--- src/rtl/mem_access_stage.sv ---
// MEM stage: classifies ops, runs req/ack data-bus loads/stores, aligns/extends loads, registers MEM/WB.
// Latency 1 cycle for pass-through/illegal, >=2 for bus ops; stalls upstream until ack or timeout.
module mem_access_stage #(
   parameter int TIMEOUT_CYCLES = 255,
   parameter int REG_ADDR_W     = 5
) (
   input  logic                  clk,
   input  logic                  rst_n,
   input  logic                  in_valid,
   input  logic [3:0]            mem_read,
   input  logic [3:0]            mem_write,
   input  logic                  mem_sign_extend,
   input  logic [1:0]            mem_to_reg,
   input  logic                  reg_write,
   input  logic [REG_ADDR_W-1:0] rd,
   input  logic [31:0]           alu_result,
   input  logic [31:0]           store_data,
   input  logic [31:0]           pc_plus4,
   output logic                  stall,
   output logic                  dmem_req,
   output logic                  dmem_we,
   output logic [31:0]           dmem_addr,
   output logic [3:0]            dmem_be,
   output logic [31:0]           dmem_wdata,
   input  logic [31:0]           dmem_rdata,
   input  logic                  dmem_ack,
   output logic                  wb_valid,
   output logic                  wb_reg_write,
   output logic [REG_ADDR_W-1:0] wb_rd,
   output logic [31:0]           wb_data,
   output logic                  mem_err
);
   typedef enum logic {IDLE, BUS} state_t;
   localparam logic [7:0] TERM_CNT = 8'(TIMEOUT_CYCLES - 1);

   state_t                state, state_nxt;
   logic [7:0]            tmo_cnt;
   logic [1:0]            off_q;
   logic [3:0]            size_q;
   logic                  sign_q;
   logic                  rw_q;
   logic [REG_ADDR_W-1:0] rd_q;

   logic [3:0]  size;
   logic        is_mem;
   logic        illegal;
   logic        accept;
   logic [31:0] lanes;
   logic [31:0] load_val;
   logic [31:0] pass_val;

   assign size   = mem_read | mem_write;
   assign is_mem = |size;
   assign accept = (state == IDLE) && in_valid && is_mem && !illegal;

   always_comb begin
      illegal = (|mem_read) && (|mem_write);
      case (size)
         4'b0001: begin end
         4'b0011: if (alu_result[0]) illegal = 1'b1;
         4'b1111: if (|alu_result[1:0]) illegal = 1'b1;
         default: illegal = 1'b1;
      endcase
   end

   always_comb begin
      case (mem_to_reg)
         2'b01:   pass_val = alu_result;
         2'b10:   pass_val = pc_plus4;
         default: pass_val = 32'h0;
      endcase
   end

   // Shift the addressed lanes down to bit 0, then extend from the access width.
   assign lanes = dmem_rdata >> {off_q, 3'b000};
   always_comb begin
      case (size_q)
         4'b0001: load_val = {{24{sign_q & lanes[7]}}, lanes[7:0]};
         4'b0011: load_val = {{16{sign_q & lanes[15]}}, lanes[15:0]};
         default: load_val = lanes;
      endcase
   end

   always_ff @(posedge clk or negedge rst_n) begin
      if (!rst_n) state <= IDLE;
      else        state <= state_nxt;
   end

   // Reset gates the Mealy stall so a held upstream mem op cannot keep it asserted.
   always_comb begin
      state_nxt = state;
      stall     = 1'b0;
      case (state)
         IDLE: begin
            if (accept) begin
               state_nxt = BUS;
               stall     = rst_n;
            end
         end
         BUS: begin
            stall = 1'b1;
            if (dmem_ack || tmo_cnt == TERM_CNT) state_nxt = IDLE;
         end
         default: state_nxt = IDLE;
      endcase
   end

   always_ff @(posedge clk or negedge rst_n) begin
      if (!rst_n) begin
         dmem_req     <= 1'b0;
         dmem_we      <= 1'b0;
         dmem_addr    <= 32'h0;
         dmem_be      <= 4'h0;
         dmem_wdata   <= 32'h0;
         wb_valid     <= 1'b0;
         wb_reg_write <= 1'b0;
         wb_rd        <= '0;
         wb_data      <= 32'h0;
         mem_err      <= 1'b0;
         tmo_cnt      <= 8'h0;
         off_q        <= 2'b00;
         size_q       <= 4'h0;
         sign_q       <= 1'b0;
         rw_q         <= 1'b0;
         rd_q         <= '0;
      end else begin
         wb_valid <= 1'b0;
         mem_err  <= 1'b0;
         if (state == IDLE) begin
            if (in_valid && !is_mem) begin
               wb_valid     <= 1'b1;
               wb_reg_write <= reg_write;
               wb_rd        <= rd;
               wb_data      <= pass_val;
            end else if (in_valid && illegal) begin
               wb_valid     <= 1'b1;
               wb_reg_write <= 1'b0;
               wb_rd        <= rd;
               wb_data      <= 32'h0;
               mem_err      <= 1'b1;
            end else if (accept) begin
               dmem_req   <= 1'b1;
               dmem_we    <= |mem_write;
               dmem_addr  <= {alu_result[31:2], 2'b00};
               dmem_be    <= size << alu_result[1:0];
               dmem_wdata <= store_data << {alu_result[1:0], 3'b000};
               tmo_cnt    <= 8'h0;
               off_q      <= alu_result[1:0];
               size_q     <= size;
               sign_q     <= mem_sign_extend;
               rw_q       <= reg_write;
               rd_q       <= rd;
            end
         end else if (dmem_ack) begin
            dmem_req     <= 1'b0;
            dmem_we      <= 1'b0;
            wb_valid     <= 1'b1;
            wb_reg_write <= rw_q & ~dmem_we;
            wb_rd        <= rd_q;
            wb_data      <= dmem_we ? 32'h0 : load_val;
         end else if (tmo_cnt == TERM_CNT) begin
            dmem_req     <= 1'b0;
            dmem_we      <= 1'b0;
            wb_valid     <= 1'b1;
            wb_reg_write <= 1'b0;
            wb_rd        <= rd_q;
            wb_data      <= 32'h0;
            mem_err      <= 1'b1;
         end else begin
            tmo_cnt <= tmo_cnt + 8'd1;
         end
      end
   end
endmodule

--- config.mk ---
export PLATFORM = asap7
export DESIGN_NAME = mem_access_stage
export DESIGN_NICKNAME = d
export VERILOG_FILES = /design/src/rtl/mem_access_stage.sv
export SDC_FILE = /design/constraint.sdc
export NUM_CORES = 1
export LEC_CHECK = 0
export BUFFER_PORTS_ARGS = -buffer_cell BUFx2_ASAP7_75t_R
export CAP_MARGIN = 0
export CORE_ASPECT_RATIO = 0.75
export CORE_MARGIN = 2
export CORE_UTILIZATION = 45
export CORNER = BC
export DETAILED_ROUTE_END_ITERATION = 8
export PLACE_DENSITY = 0.72
export SKIP_LAST_GASP = 1
export SLEW_MARGIN = 20
export SYNTH_ARGS = -nofsm -noshare
export SYNTH_HDL_FRONTEND = slang
export SYNTH_SLANG_ARGS = --single-unit
--- constraint.sdc ---
# times in ps, capacitances in fF
create_clock -name clk -period 422 [get_ports clk]
set_clock_uncertainty 5 [all_clocks]
set_input_delay 42.2 -clock clk [delete_from_list [all_inputs] [get_ports clk]]
set_output_delay 42.2 -clock clk [all_outputs]
set_load 1 [all_outputs]
Yosys cells after proc, flatten, opt, wreduce, memory -nomap -nowiden. Cells that the tools add are included. Widths: inputs -> output; s select.

Output and inout port bits: 111. Register bits: 130. Logic and storage cells: 110. Bits of input ports: 149.

Reduce and logical (&&, ||, !) cells: 19. Bitwise operators: 8. Shift-type cells: 3. Multiplexer cells: 49. Add/subtract/negate cells: 1. Equal/unequal tests: 13.

Operators by type and width (number): $mux 32 (6); $pmux 32 s2 (2); $mux 8 (6); $shl 32x5->32 (1); $shr 32x5->32 (1); $mux 1 (27); $mux 5 (5); $reduce_or 4->1 (3); $add 8x1->8 const B (1); $eq 4x1->1 const B (2); $eq 4x2->1 const B (2); $eq 8x8->1 const B (1); $ne 2x2->1 const B (4); $reduce_and 4->1 (2); $logic_and 1x1->1 (6); $reduce_and 5->1 (1); $eq 4x4->1 const B (1); $not 1->1 (4); $or 4x4->4 (1); $pmux 1 s2 (2); $shl 4x2->4 (1); $and 1x1->1 (3); $ne 3x2->1 const B (1); $pmux 1 s3 (1); 8 further kinds (9).

Depth between registers and ports, before layout. Gate-level depths: netlist of the first run.

Word-level depth: 10. Depth in mapped cells: 9. Depth with buffers taken out: 7.

Least setup slack after synthesis of the first run. No wires, ideal clock.

Path type: register to register. Start point: register tmo_cnt[2]. End point: register wb_data[1]. Buffers on the path: 2. Required time: 411.8 ps. Cell stages (with the launch flop): 9. Arrival: 214.3 ps. Setup slack: 197.5 ps. Path through: DFFASRHQNx1 OR4x1 OR5x1 AOI21x1 AOI21x1 BUFx6f BUFx6f AO221x1 OA21x2.

Longest elaborated chain between the ends: 3.

RTL lines: start, declared (line 37) `logic [7:0] tmo_cnt;`; start signal, assigned (line 170) `tmo_cnt <= tmo_cnt + 8'd1;`; $eq 8x8->1 (line 161) `end else if (tmo_cnt == TERM_CNT) begin`; $ne 3x2->1 (no source line); $reduce_and 2->1 (no source line); end signal, assigned (line 134) `wb_data <= pass_val;`; end signal, assigned (line 160) `wb_data <= dmem_we ? 32'h0 : load_val;`; end, declared (line 30) `output logic [31:0] wb_data,`.

Every way passes these cells. A chain may end at the register's enable or synchronous reset.

Worst setup path in the final report of the first run.
Start point: register state. End point: output stall.

Longest elaborated chain between the ends: 6.

RTL lines: start, declared (line 36) `state_t state, state_nxt;`; start signal, assigned (line 86) `else state <= state_nxt;`; $not 1->1 (no source line); $logic_and 1x1->1 (3 in series) (line 54) `assign accept = (state == IDLE) && in_valid && is_mem && !illegal;`; $mux 1 (line 95) `if (accept) begin`; $pmux 1 s2 (*) (line 93) `case (state)`; end, declared (line 19) `output logic stall,`.

Every way passes the cells marked *; elsewhere a longest branch is shown, timed or not.

==> impl_metrics.tcl, run 1 <==
set metrics [dict create \
    fin_nets 1371 \
    hp-start "dmem_ack" \
    grt_max_degree 53 \
    final_cells 1332 \
    yosysTopAreaCell "DFFASRHQNx1" \
    initial_core_util_pct 45.96 \
    fin_setup_tns_ps 0 \
    syn-cell-area_um2 108.7 \
    maxCapViolCount 0 \
    postCtsSetupRepairBufs 0 \
    maxSlewViolCount 0 \
    finish.utilization_pct 59.73 \
    die_area_um2 383.1 \
    rsz0062_at_grt "no" \
    regArea_um2 49.28 \
    maxSlewHeadroom_pct 52.89 \
    synth_cell_types 31 \
    seq_area_frac_synth_pct 45.34 \
    drt_iter0_drc 298 \
    avgSynthCellArea_um2 0.1343 \
    tightest_slew_ps 150.8 \
    vias 9591 \
    async_flop_share_pct 100.0 \
    rrSetupSlack_ps 119 \
    arrival_ps 277 \
    synth_seq_cells 130 \
    dp.cells 1247 \
    path_class "reg -> out" \
    drive_gt1_share_pct 42.14 \
    grt_pass1_vias 8540 \
    synth_ff_type "DFFASRHQNx1" \
    area_growth_pct 29.96 \
    cts_sinks 130 \
    ant_nets 0 \
    syn_inst 809 \
    min_delay_path_depth 3 \
    yosys_warnings 1 \
    netlist.area_leader.share_pct 45.34 \
    dp_hpwl_um 2602 \
    startpoint_type "register" \
    grtUsageTotal_pct 10.32 \
    port_buffers 257 \
    synth_common_cells "DFFASRHQNx1 (130), INVx1 (130), AND2x2 (107)" \
    cts_buffer_depth 2 \
    synthTopCellsByArea "DFFASRHQNx1 (45%), AND2x2 (8.6%), AO21x1 (8.5%)" \
    fin_crit_sh_pct 76.87 \
    r2r-end "dmem_we" \
    p_leak_nw 73.80 \
    worstSetupStartpoint "state" \
    wl_per_cell_um 2.523 \
    holdPathEnd "mem_err" \
    status "complete, no violations" \
    power.density_mw_per_mm2 9537 \
    ff2ff_path_depth 7 \
    route.detailed.drc 0 \
    endpoint_kind "output port" \
    reg2reg_from "state" \
    critPathMaxFanout 16 \
    final_hold_viol_count 0 \
    die_width_um 21.94 \
    clkTransAtPathRegs_ps 14 \
    wl_um 3360 \
    multi_input_comb_area_um2 49.11 \
    gp_congestion 0.6027 \
    postCtsHoldBufs 28 \
    viasPerCell 7.200 \
    setup_viol 0 \
    row_count 49 \
    clkLatencyLatePin_ps 64 \
    hold_path_class "in -> reg" \
    num_antenna_cells 0 \
    dr.pass1.iters 4 \
    max-vdd-ir-drop_v 0.003978 \
    timing.final.crit_period_ps 324.4 \
    max_freq_mhz 3083 \
    coreArea_um2 236.5 \
    worstPathRequired_ps 375 \
    fillers 1337 \
    grt_pass1_wl_um 4941 \
    grt.overflow.total 0 \
    cts_tree "done" \
    cts_resized 0 \
    die_y_um 17.46 \
    io_pins 260 \
    cts_buffers 17 \
    htreeDepth 4 \
    cts-root-buf "BUFx4" \
]
==> placed cells by master, fill, tap and decap left out, types with 2 or more instances in the layout <==
| cell type | synthesis | final |
|---|---|---|
| OAI21x1 | 17 | 17 |
| OA21x2 | 26 | 26 |
| BUFx2 | 44 | 310 |
| INVx3 | 0 | 4 |
| INVx1 | 130 | 130 |
| TIEHIx1 | 1 | 130 |
| OA211x2 | 16 | 16 |
| AO222x2 | 7 | 7 |
| NAND2x1 | 30 | 30 |
| BUFx10 | 0 | 16 |
| INVx5 | 0 | 4 |
| TIELOx1 | 1 | 2 |
| AO221x1 | 20 | 20 |
| AOI21x1 | 18 | 18 |
| INVx4 | 0 | 3 |
| OR3x1 | 40 | 40 |
| OR2x2 | 7 | 7 |
| OR4x1 | 4 | 4 |
| DFFASRHQNx1 | 130 | 130 |
| AND2x2 | 107 | 107 |
| AND3x1 | 19 | 19 |
| NOR2x1 | 11 | 10 |
| AO22x1 | 39 | 39 |
| AO21x1 | 105 | 105 |
| AO32x1 | 16 | 16 |
| BUFx8 | 0 | 3 |
| BUFx3 | 10 | 10 |
==> state kept, by name (all words and copies together), names as in the netlist <==
register,flops
wb_rd,5
mem_err,1
dmem_be,4
tmo_cnt,8
dmem_req,1
rw_q,1
size_q,4
dmem_wdata,32
dmem_addr,30
wb_data,32
off_q,2
sign_q,1
wb_valid,1
rd_q,5
dmem_we,1
wb_reg_write,1
state,1
==> stage by stage <==
step / instance area (um^2) / hold slack [ps] / power (mW) / worst slack, ps
6_report: 141.2 / 1.585 / 1.347 / 97.62
5_1_grt: 141.2 / 0.06470 / 1.389 / 86.28
4_1_cts: 139.3 / 0.04645 / 1.346 / 101.4
3_5_place_dp: 132.4 / 33.08 / 0.8650 / 123.3
3_3_place_gp: 132.4 / 32.92 / 0.8623 / 126.2
2_1_floorplan: 114.4 / 20.30 / 0.7258 / 197.5
==> layout make-up <==
class | count | share of cell area (%)
flip-flops and latches | 130 | 34.89
multi-input cells | 489 | 34.77
repair buffers | 321 | 16.72
tie cells | 132 | 4.088
inverters | 131 | 4.067
clock buffers | 20 | 2.756
well taps | 98 | 2.023
clock inverters | 11 | 0.6813
==> layer usage <==
layer  vias up  share of wire [%]  routed length [um]  GRT usage [%]
M5           0                6.1                 205          4.100
M4         169                 16                 553          6.307
M2        5148                 35                1192          23.23
M1        3433                  -                   -              -
M7           -                  0                   0              0
M3         841                 42                1409          17.64
M6           0                  0                   0              0
==> worst max-delay path, stage by stage, from the launching register on <==
cell         delay, ps
DFFASRHQNx1         39
BUFx3               25
AND2x2              32
NAND2x1             41
NOR2x2              31
AO21x1              23
BUFx2               15
==> how the worst max path moves through the flow <==
stage / slack (ps) / depth (start not counted) / end
detailed placement: 123 / 7 / dmem_be[1]
global route: 86 / 6 / stall
CTS: 101 / 6 / stall
global placement: 126 / 7 / dmem_be[1]
finish: 98 / 6 / stall
floorplan: 197 / 8 / wb_data[1]
==> power by group <==
group / total [mW] / switching (mW) / leakage [nW] / internal, mW
combinational: 0.385 / 0.185 / 55.0 / 0.200
clock: 0.479 / 0.207 / 4.38 / 0.271
sequential: 0.483 / 0.0410 / 14.4 / 0.442
total: 1.35 / 0.433 / 73.8 / 0.914
==> logic make-up (layout without fill, tap and decap cells) <==
| group | after synthesis | after routing | synth area share (%) |
|---|---|---|---|
| other | 2 | 132 | 0.08049 |
| and+or+nand+nor | 221 | 221 | 17.91 |
| xor gates and xnor gates | 1 | 1 | 0.1476 |
| AOI/OAI and AO/OA | 267 | 267 | 27.07 |
| buffers and inverters | 188 | 483 | 9.445 |
| DFF | 130 | 130 | 45.34 |
Power figures use the tool's default switching activity.
==> run 2, diff against run 1 <==
--- a/config.mk
+++ b/config.mk
@@ -5,6 +5,7 @@
 export SDC_FILE = /design/constraint.sdc
 export NUM_CORES = 1
 export LEC_CHECK = 0
+export ABC_AREA = 1
 export BUFFER_PORTS_ARGS = -buffer_cell BUFx2_ASAP7_75t_R
 export CAP_MARGIN = 0
 export CORE_ASPECT_RATIO = 0.75
@@ -12,7 +13,7 @@
 export CORE_UTILIZATION = 45
 export CORNER = BC
 export DETAILED_ROUTE_END_ITERATION = 8
-export PLACE_DENSITY = 0.72
+export PLACE_DENSITY = 0.7
 export SKIP_LAST_GASP = 1
 export SLEW_MARGIN = 20
 export SYNTH_ARGS = -nofsm -noshare
==> constraint.sdc (replaced) <==
# times in ps, capacitances in fF
create_clock -name clk -period 320 [get_ports clk]
set_clock_uncertainty 5 [all_clocks]
set_input_delay 32 -clock clk [delete_from_list [all_inputs] [get_ports clk]]
set_output_delay 32 -clock clk [all_outputs]
set_load 1 [all_outputs]
==> impl_metrics.tcl, run 2 <==
set metrics [dict create \
    m2_length_um 1325 \
    tightest_slew_ps 170.8 \
    arrival_ps 246 \
    row_count 54 \
    status "complete, no violations" \
    avgSynthCellArea_um2 0.1281 \
    gp_congestion 0.5825 \
    synthMostInstantiatedCell "NAND2x1" \
    fin_crit_sh_pct 88.30 \
    grtUsageTotal_pct 9.833 \
    pre_cts_ws_ps 62.34 \
    drive_gt1_share_pct 36.71 \
    cts_tree "done" \
    num_antenna_cells 0 \
    clkTransAtPathRegs_ps 12 \
    p_int_mw 1.459 \
    syn_inst 1026 \
    synth_common_cells "NAND2x1 (203), INVx1 (148), DFFASRHQNx1 (130)" \
    use_m4_pct 3.743 \
    max_freq_mhz 3539 \
    worstPathRequired_ps 283 \
    ant_nets 0 \
    maxSlewViolCount 0 \
    reg.largest.list "dmem_wdata (32), wb_data (32), dmem_addr (30)" \
    clkLatencyLatePin_ps 62 \
    p_leak_nw 93.40 \
    setup_slack_ps 37.43 \
    route.detailed.drc 0 \
    rsz0062_at_grt "no" \
    wl_um 3697 \
    layout_common_cells "BUFx2 (436), NAND2x1 (203), INVx1 (148), DFFASRHQNx1 (130), TIEHIx1 (130)" \
    syn-cell-area_um2 131.4 \
    htreeDepth 4 \
    cts_sinks 130 \
    io_pins 260 \
    seq_area_frac_synth_pct 37.49 \
    setup_viol 0 \
    postLayoutCellArea_um2 173.8 \
    die_width_um 23.73 \
    timing.final.crit_period_ps 282.6 \
    max-vdd-ir-drop_v 0.004430 \
    port_buffers 257 \
    grt_pass1_wl_um 5535 \
    cts_buffer_depth 2 \
    fin_nets 1728 \
    synth_seq_cells 130 \
    mostFrequentLayoutCell "BUFx2" \
    endpoint_kind "output port" \
    synth_ff_type "DFFASRHQNx1" \
    crit_path_top_delay_cell "DFFASRHQNx1" \
    clock_power_share_pct 29.3 \
    top_usage_layer "M2" \
    drt_iter0_drc 235 \
    wl_per_cell_um 2.176 \
    max_stage_delay_ps 60 \
    dp_hpwl_um 2825 \
    yosysTopAreaCell "DFFASRHQNx1" \
    place_area_um2 155.5 \
    cp_top_family "simple AND/OR/NAND/NOR gates" \
    crit_chain "AND2x2 -> OAI21x1 -> NOR2x2 -> AO21x1 -> BUFx2" \
    path_buf_inv 1 \
    path_class "reg -> out" \
    seq_power_share_pct 32.6 \
    final_hold_viol_count 0 \
    grt_pass1_vias 10287 \
    area_growth_pct 32.23 \
    grt.overflow.total 0 \
    die_area_um2 446.2 \
    cts-root-buf "BUFx4" \
    grtUsagem2_pct 21.77 \
    cts_resized 0 \
    async_flop_share_pct 100.0 \
    cts_buffers 17 \
    route.m3.wl_um 1726 \
    coreArea_um2 286.6 \
    synth_cell_types 31 \
    switchingPower_mw 0.8494 \
    initial_core_util_pct 45.86 \
    dr_wl_m4_um 400 \
    die_y_um 18.80 \
    hold_path_class "in -> reg" \
    vias 11001 \
    p_sw_share_pct 36.79 \
    startpoint_type "register" \
    dr.pass1.iters 4 \
    maxCapViolCount 0 \
    power.density_mw_per_mm2 13280 \
    viasPerCell 6.475 \
    fillers 1576 \
    maxSlewHeadroom_pct 46.63 \
    pwr-share-comb_pct 38.1 \
    yosys_warnings 1 \
    synthTopCellsByArea "DFFASRHQNx1 (37%), NAND2x1 (14%), AOI21x1 (9.2%)" \
    netlist.area_leader.share_pct 37.49 \
    grt.m3_usage_pct 19.13 \
    fin_setup_tns_ps 0 \
    critPathMaxFanout 18 \
    grt_max_degree 64 \
]
-- run 2: cell families (layout without fill, tap and decap cells) --
| kind of cell | count (synthesis) | after routing | synth area share, % |
|---|---|---|---|
| simple gates | 401 | 401 | 28.05 |
| other cells | 2 | 132 | 0.06656 |
| flops | 130 | 130 | 37.49 |
| xor+xnor | 2 | 2 | 0.2440 |
| compound gates | 276 | 276 | 24.05 |
| buf+inv | 215 | 650 | 10.09 |
-- run 2: cell type report --
type                            instances  area [um^2]  share of cell area [%]
Timing Repair Buffer                  468        34.99                   20.13
Multi-Input combinational cell        679        68.80                   39.59
Inverter                              151        6.648                   3.825
Clock buffer                           21        4.301                   2.475
Tie cell                              132        5.774                   3.322
Clock inverter                         10       0.8602                  0.4949
Sequential cell                       130        49.28                   28.35
Tap cell                              108        3.149                   1.812
-- run 2: per-stage QoR --
| stage | std cells | hold WS (ps) | utilization (%) | total power, mW |
|---|---|---|---|---|
| finish | 1699 | 2.822 | 60.65 | 2.309 |
| global route | 1699 | 0.3873 | 60.65 | 2.387 |
| CTS | 1698 | 0.1038 | 60.62 | 2.319 |
| detailed placement | 1488 | 29.94 | 54.27 | 1.597 |
| global placement | 1488 | 30.32 | 54.27 | 1.588 |
| floorplan | 1156 | 10.10 | - | 1.338 |
-- run 2: what timing repair did --
| item | 4_1_cts | 5_1_grt |
|---|---|---|
| hold endpoints to repair | 124 | 1 |
| endpoints found under the setup margin | 0 | 0 |
| hold buffers | 179 | 1 |
| setup buffers | 0 | 0 |
-- run 2: power by group through the flow --
stage / combinational, mW / sequential, mW / clock (mW)
6_report: 0.880 / 0.752 / 0.676
4_1_cts: 0.883 / 0.752 / 0.684
5_1_grt: 0.924 / 0.759 / 0.704
3_3_place_gp: 0.826 / 0.762 / 0
3_5_place_dp: 0.833 / 0.763 / 0
2_1_floorplan: 0.591 / 0.747 / 0
-- run 2: tightest hold or removal path, cell delays in order --
cell	delay, ps
BUFx2	11
BUFx2	14
AOI22x1	6
NOR2x1	7
AOI21x1	6
NAND2x1	6
-- run 2: routing by layer --
metal | share of wire (%) | vias to the layer above
M6 | 0 | 0
M1 | - | 4195
M2 | 36 | 5891
M7 | 0 | -
M5 | 6.6 | 0
M3 | 47 | 716
M4 | 11 | 199
-- run 2: path summary, 6_finish.rpt --
| path | from | to | slack (ps) | cells after the start |
|---|---|---|---|---|
| worst min-delay path | alu_result[10] | wb_data[10] | 3 | 6 |
| worst max-delay path | state | stall | 37 | 5 |
| worst min register to register | rw_q | rw_q | 33 | 1 |
| min in group asynchronous | rst_n | dmem_addr[13] | 8 | 4 |
| max in group asynchronous | rst_n | dmem_we | 242 | 4 |
| worst max register to register | off_q[0] | wb_data[22] | 56 | 7 |
==> run 3, diff against run 2 <==
--- a/config.mk
+++ b/config.mk
@@ -8,12 +8,15 @@
 export ABC_AREA = 1
 export BUFFER_PORTS_ARGS = -buffer_cell BUFx2_ASAP7_75t_R
 export CAP_MARGIN = 0
+export CELL_PAD_IN_SITES_DETAIL_PLACEMENT = 0
+export CELL_PAD_IN_SITES_GLOBAL_PLACEMENT = 1
 export CORE_ASPECT_RATIO = 0.75
 export CORE_MARGIN = 2
-export CORE_UTILIZATION = 45
+export CORE_UTILIZATION = 43
 export CORNER = BC
 export DETAILED_ROUTE_END_ITERATION = 8
-export PLACE_DENSITY = 0.7
+export PLACE_DENSITY = 0.84
+export REMOVE_ABC_BUFFERS = 1
 export SKIP_LAST_GASP = 1
 export SLEW_MARGIN = 20
 export SYNTH_ARGS = -nofsm -noshare
==> impl_metrics.tcl, run 3 (synthesis gave the netlist of run 2 again) <==
set metrics [dict create \
    clock_power_share_pct 29.8 \
    max_stage_delay_ps 58 \
    wl_per_cell_um 2.114 \
    route.detailed.drc 0 \
    coreArea_um2 298.3 \
    dr.pass1.iters 4 \
    fin_nets 1731 \
    grt_max_degree 75 \
    pre_cts_ws_ps 70.47 \
    drive_gt1_share_pct 36.87 \
    die_y_um 19.14 \
    power.density_mw_per_mm2 13310 \
    row_count 55 \
    dp_hpwl_um 2761 \
    die_area_um2 463.0 \
    vias 10916 \
    initial_core_util_pct 44.06 \
    clkTransAtPathRegs_ps 12 \
    p_leak_nw 93.16 \
    reg2reg_from "off_q[0]" \
    viasPerCell 6.402 \
    seq_power_share_pct 32.4 \
    critPathMaxFanout 16 \
    cts_buffers 17 \
    hp-start "alu_result[10]" \
    max_freq_mhz 3553 \
    mostFrequentLayoutCell "BUFx2" \
    p_sw_share_pct 35.76 \
    cp_top_family "simple AND/OR/NAND/NOR gates" \
    port_buffers 257 \
    gp_congestion 0.5505 \
    num_antenna_cells 0 \
    postCtsHoldBufs 180 \
    htreeDepth 4 \
    status "complete, no violations" \
    cts_resized 0 \
    maxSlewViolCount 0 \
    io_pins 260 \
    tightest_slew_ps 190.7 \
    wl_um 3604 \
    endpoint_kind "output port" \
    grtUsageTotal_pct 9.389 \
    pwr-share-comb_pct 37.8 \
    cts-root-buf "BUFx4" \
    fin_setup_tns_ps 0 \
    maxSlewHeadroom_pct 40.42 \
    grt_pass1_wl_um 5594 \
    setup_slack_ps 38.51 \
    reg.largest.list "dmem_wdata (32), wb_data (32), dmem_addr (30)" \
    grtUsagem2_pct 20.74 \
    worstSetupStartpoint "state" \
    fin_total_pwr_mw 2.319 \
    fin_crit_sh_pct 87.96 \
    area_growth_pct 32.59 \
    postCtsSetupRepairBufs 0 \
    drt_iter0_drc 242 \
    timing.final.crit_period_ps 281.5 \
    clkLatencyLatePin_ps 63 \
    finish.utilization_pct 58.42 \
    grt.m3_usage_pct 18.04 \
    multi_input_comb_area_um2 68.80 \
    layout_common_cells "BUFx2 (442), NAND2x1 (203), INVx1 (148), DFFASRHQNx1 (130), TIEHIx1 (130)" \
    hold_path_class "in -> reg" \
    grt_pass1_vias 10371 \
    cts_tree "done" \
    top_usage_layer "M2" \
    cts_buffer_depth 2 \
    final_hold_viol_count 0 \
    switchingPower_mw 0.8294 \
    path_class "reg -> out" \
    fillers 1660 \
    cts_sinks 130 \
    die_width_um 24.19 \
    crit_chain "AND2x2 -> OAI21x1 -> NOR2x2 -> AO21x1 -> BUFx2" \
    arrival_ps 244 \
    maxCapViolCount 0 \
    ant_nets 0 \
    grt.overflow.total 0 \
    startpoint_type "register" \
    rsz0062_at_grt "no" \
    use_m4_pct 4.036 \
    worstPathRequired_ps 283 \
    regArea_um2 49.28 \
    max-vdd-ir-drop_v 0.005015 \
    p_int_mw 1.490 \
    crit_path_top_delay_cell "DFFASRHQNx1" \
    setup_viol 0 \
    path_buf_inv 1 \
]
run 3: cell types whose count changed in the layout (fill, tap and decap cells not counted):
cell   delta
BUFx8     +2
INVx3     -1
INVx5     -3
BUFx2     +6
run 3: power groups by stage:
stage / clock (mW) / combinational (mW) / sequential [mW]
2_1_floorplan: 0 / 0.557 / 0.776
4_1_cts: 0.700 / 0.883 / 0.751
6_report: 0.692 / 0.877 / 0.751
3_5_place_dp: 0 / 0.831 / 0.761
5_1_grt: 0.720 / 0.926 / 0.758
3_3_place_gp: 0 / 0.827 / 0.759
run 3: path summary, 6_finish.rpt:
kind | end | depth (start not counted) | slack, ps
worst max register to register | wb_data[19] | 9 | 64
min in group asynchronous | wb_data[28] | 5 | 11
max in group asynchronous | dmem_wdata[19] | 5 | 229
worst max-delay path | stall | 5 | 39
worst min register to register | size_q[0] | 1 | 33
worst min-delay path | wb_data[10] | 6 | 2
run 3: layer usage:
metal	part of all wire [%]	routed length, um	vias up
M7	0	0	-
M6	0	0	0
M5	5.6	201	6
M4	11	406	174
M3	46	1654	647
M2	37	1342	5887
M1	-	-	4202
run 3: tightest hold or removal path: stages:
cell     delay (ps)
BUFx2            10
BUFx2            13
AOI22x1           7
NOR2x1            7
AOI21x1           6
NAND2x1           6
run 3: through the flow:
stage                     hold WS (ps)  cell area (um^2)  std cells
after floorplan                  10.10             130.5       1092
after global placement           31.09             155.6       1490
after detailed placement         30.87             155.6       1490
after CTS                      0.08034             174.1       1702
after global routing           0.04270             174.3       1705
final                            2.342             174.3       1705
run 3: area by class of cell:
type	instances	share of cell area [%]
repair buffers	471	20.20
clock buffers	26	2.794
clock inverters	6	0.2761
well taps	110	1.841
tie cells	132	3.313
multi-input cells	679	39.48
flip-flops and latches	130	28.28
inverters	151	3.815
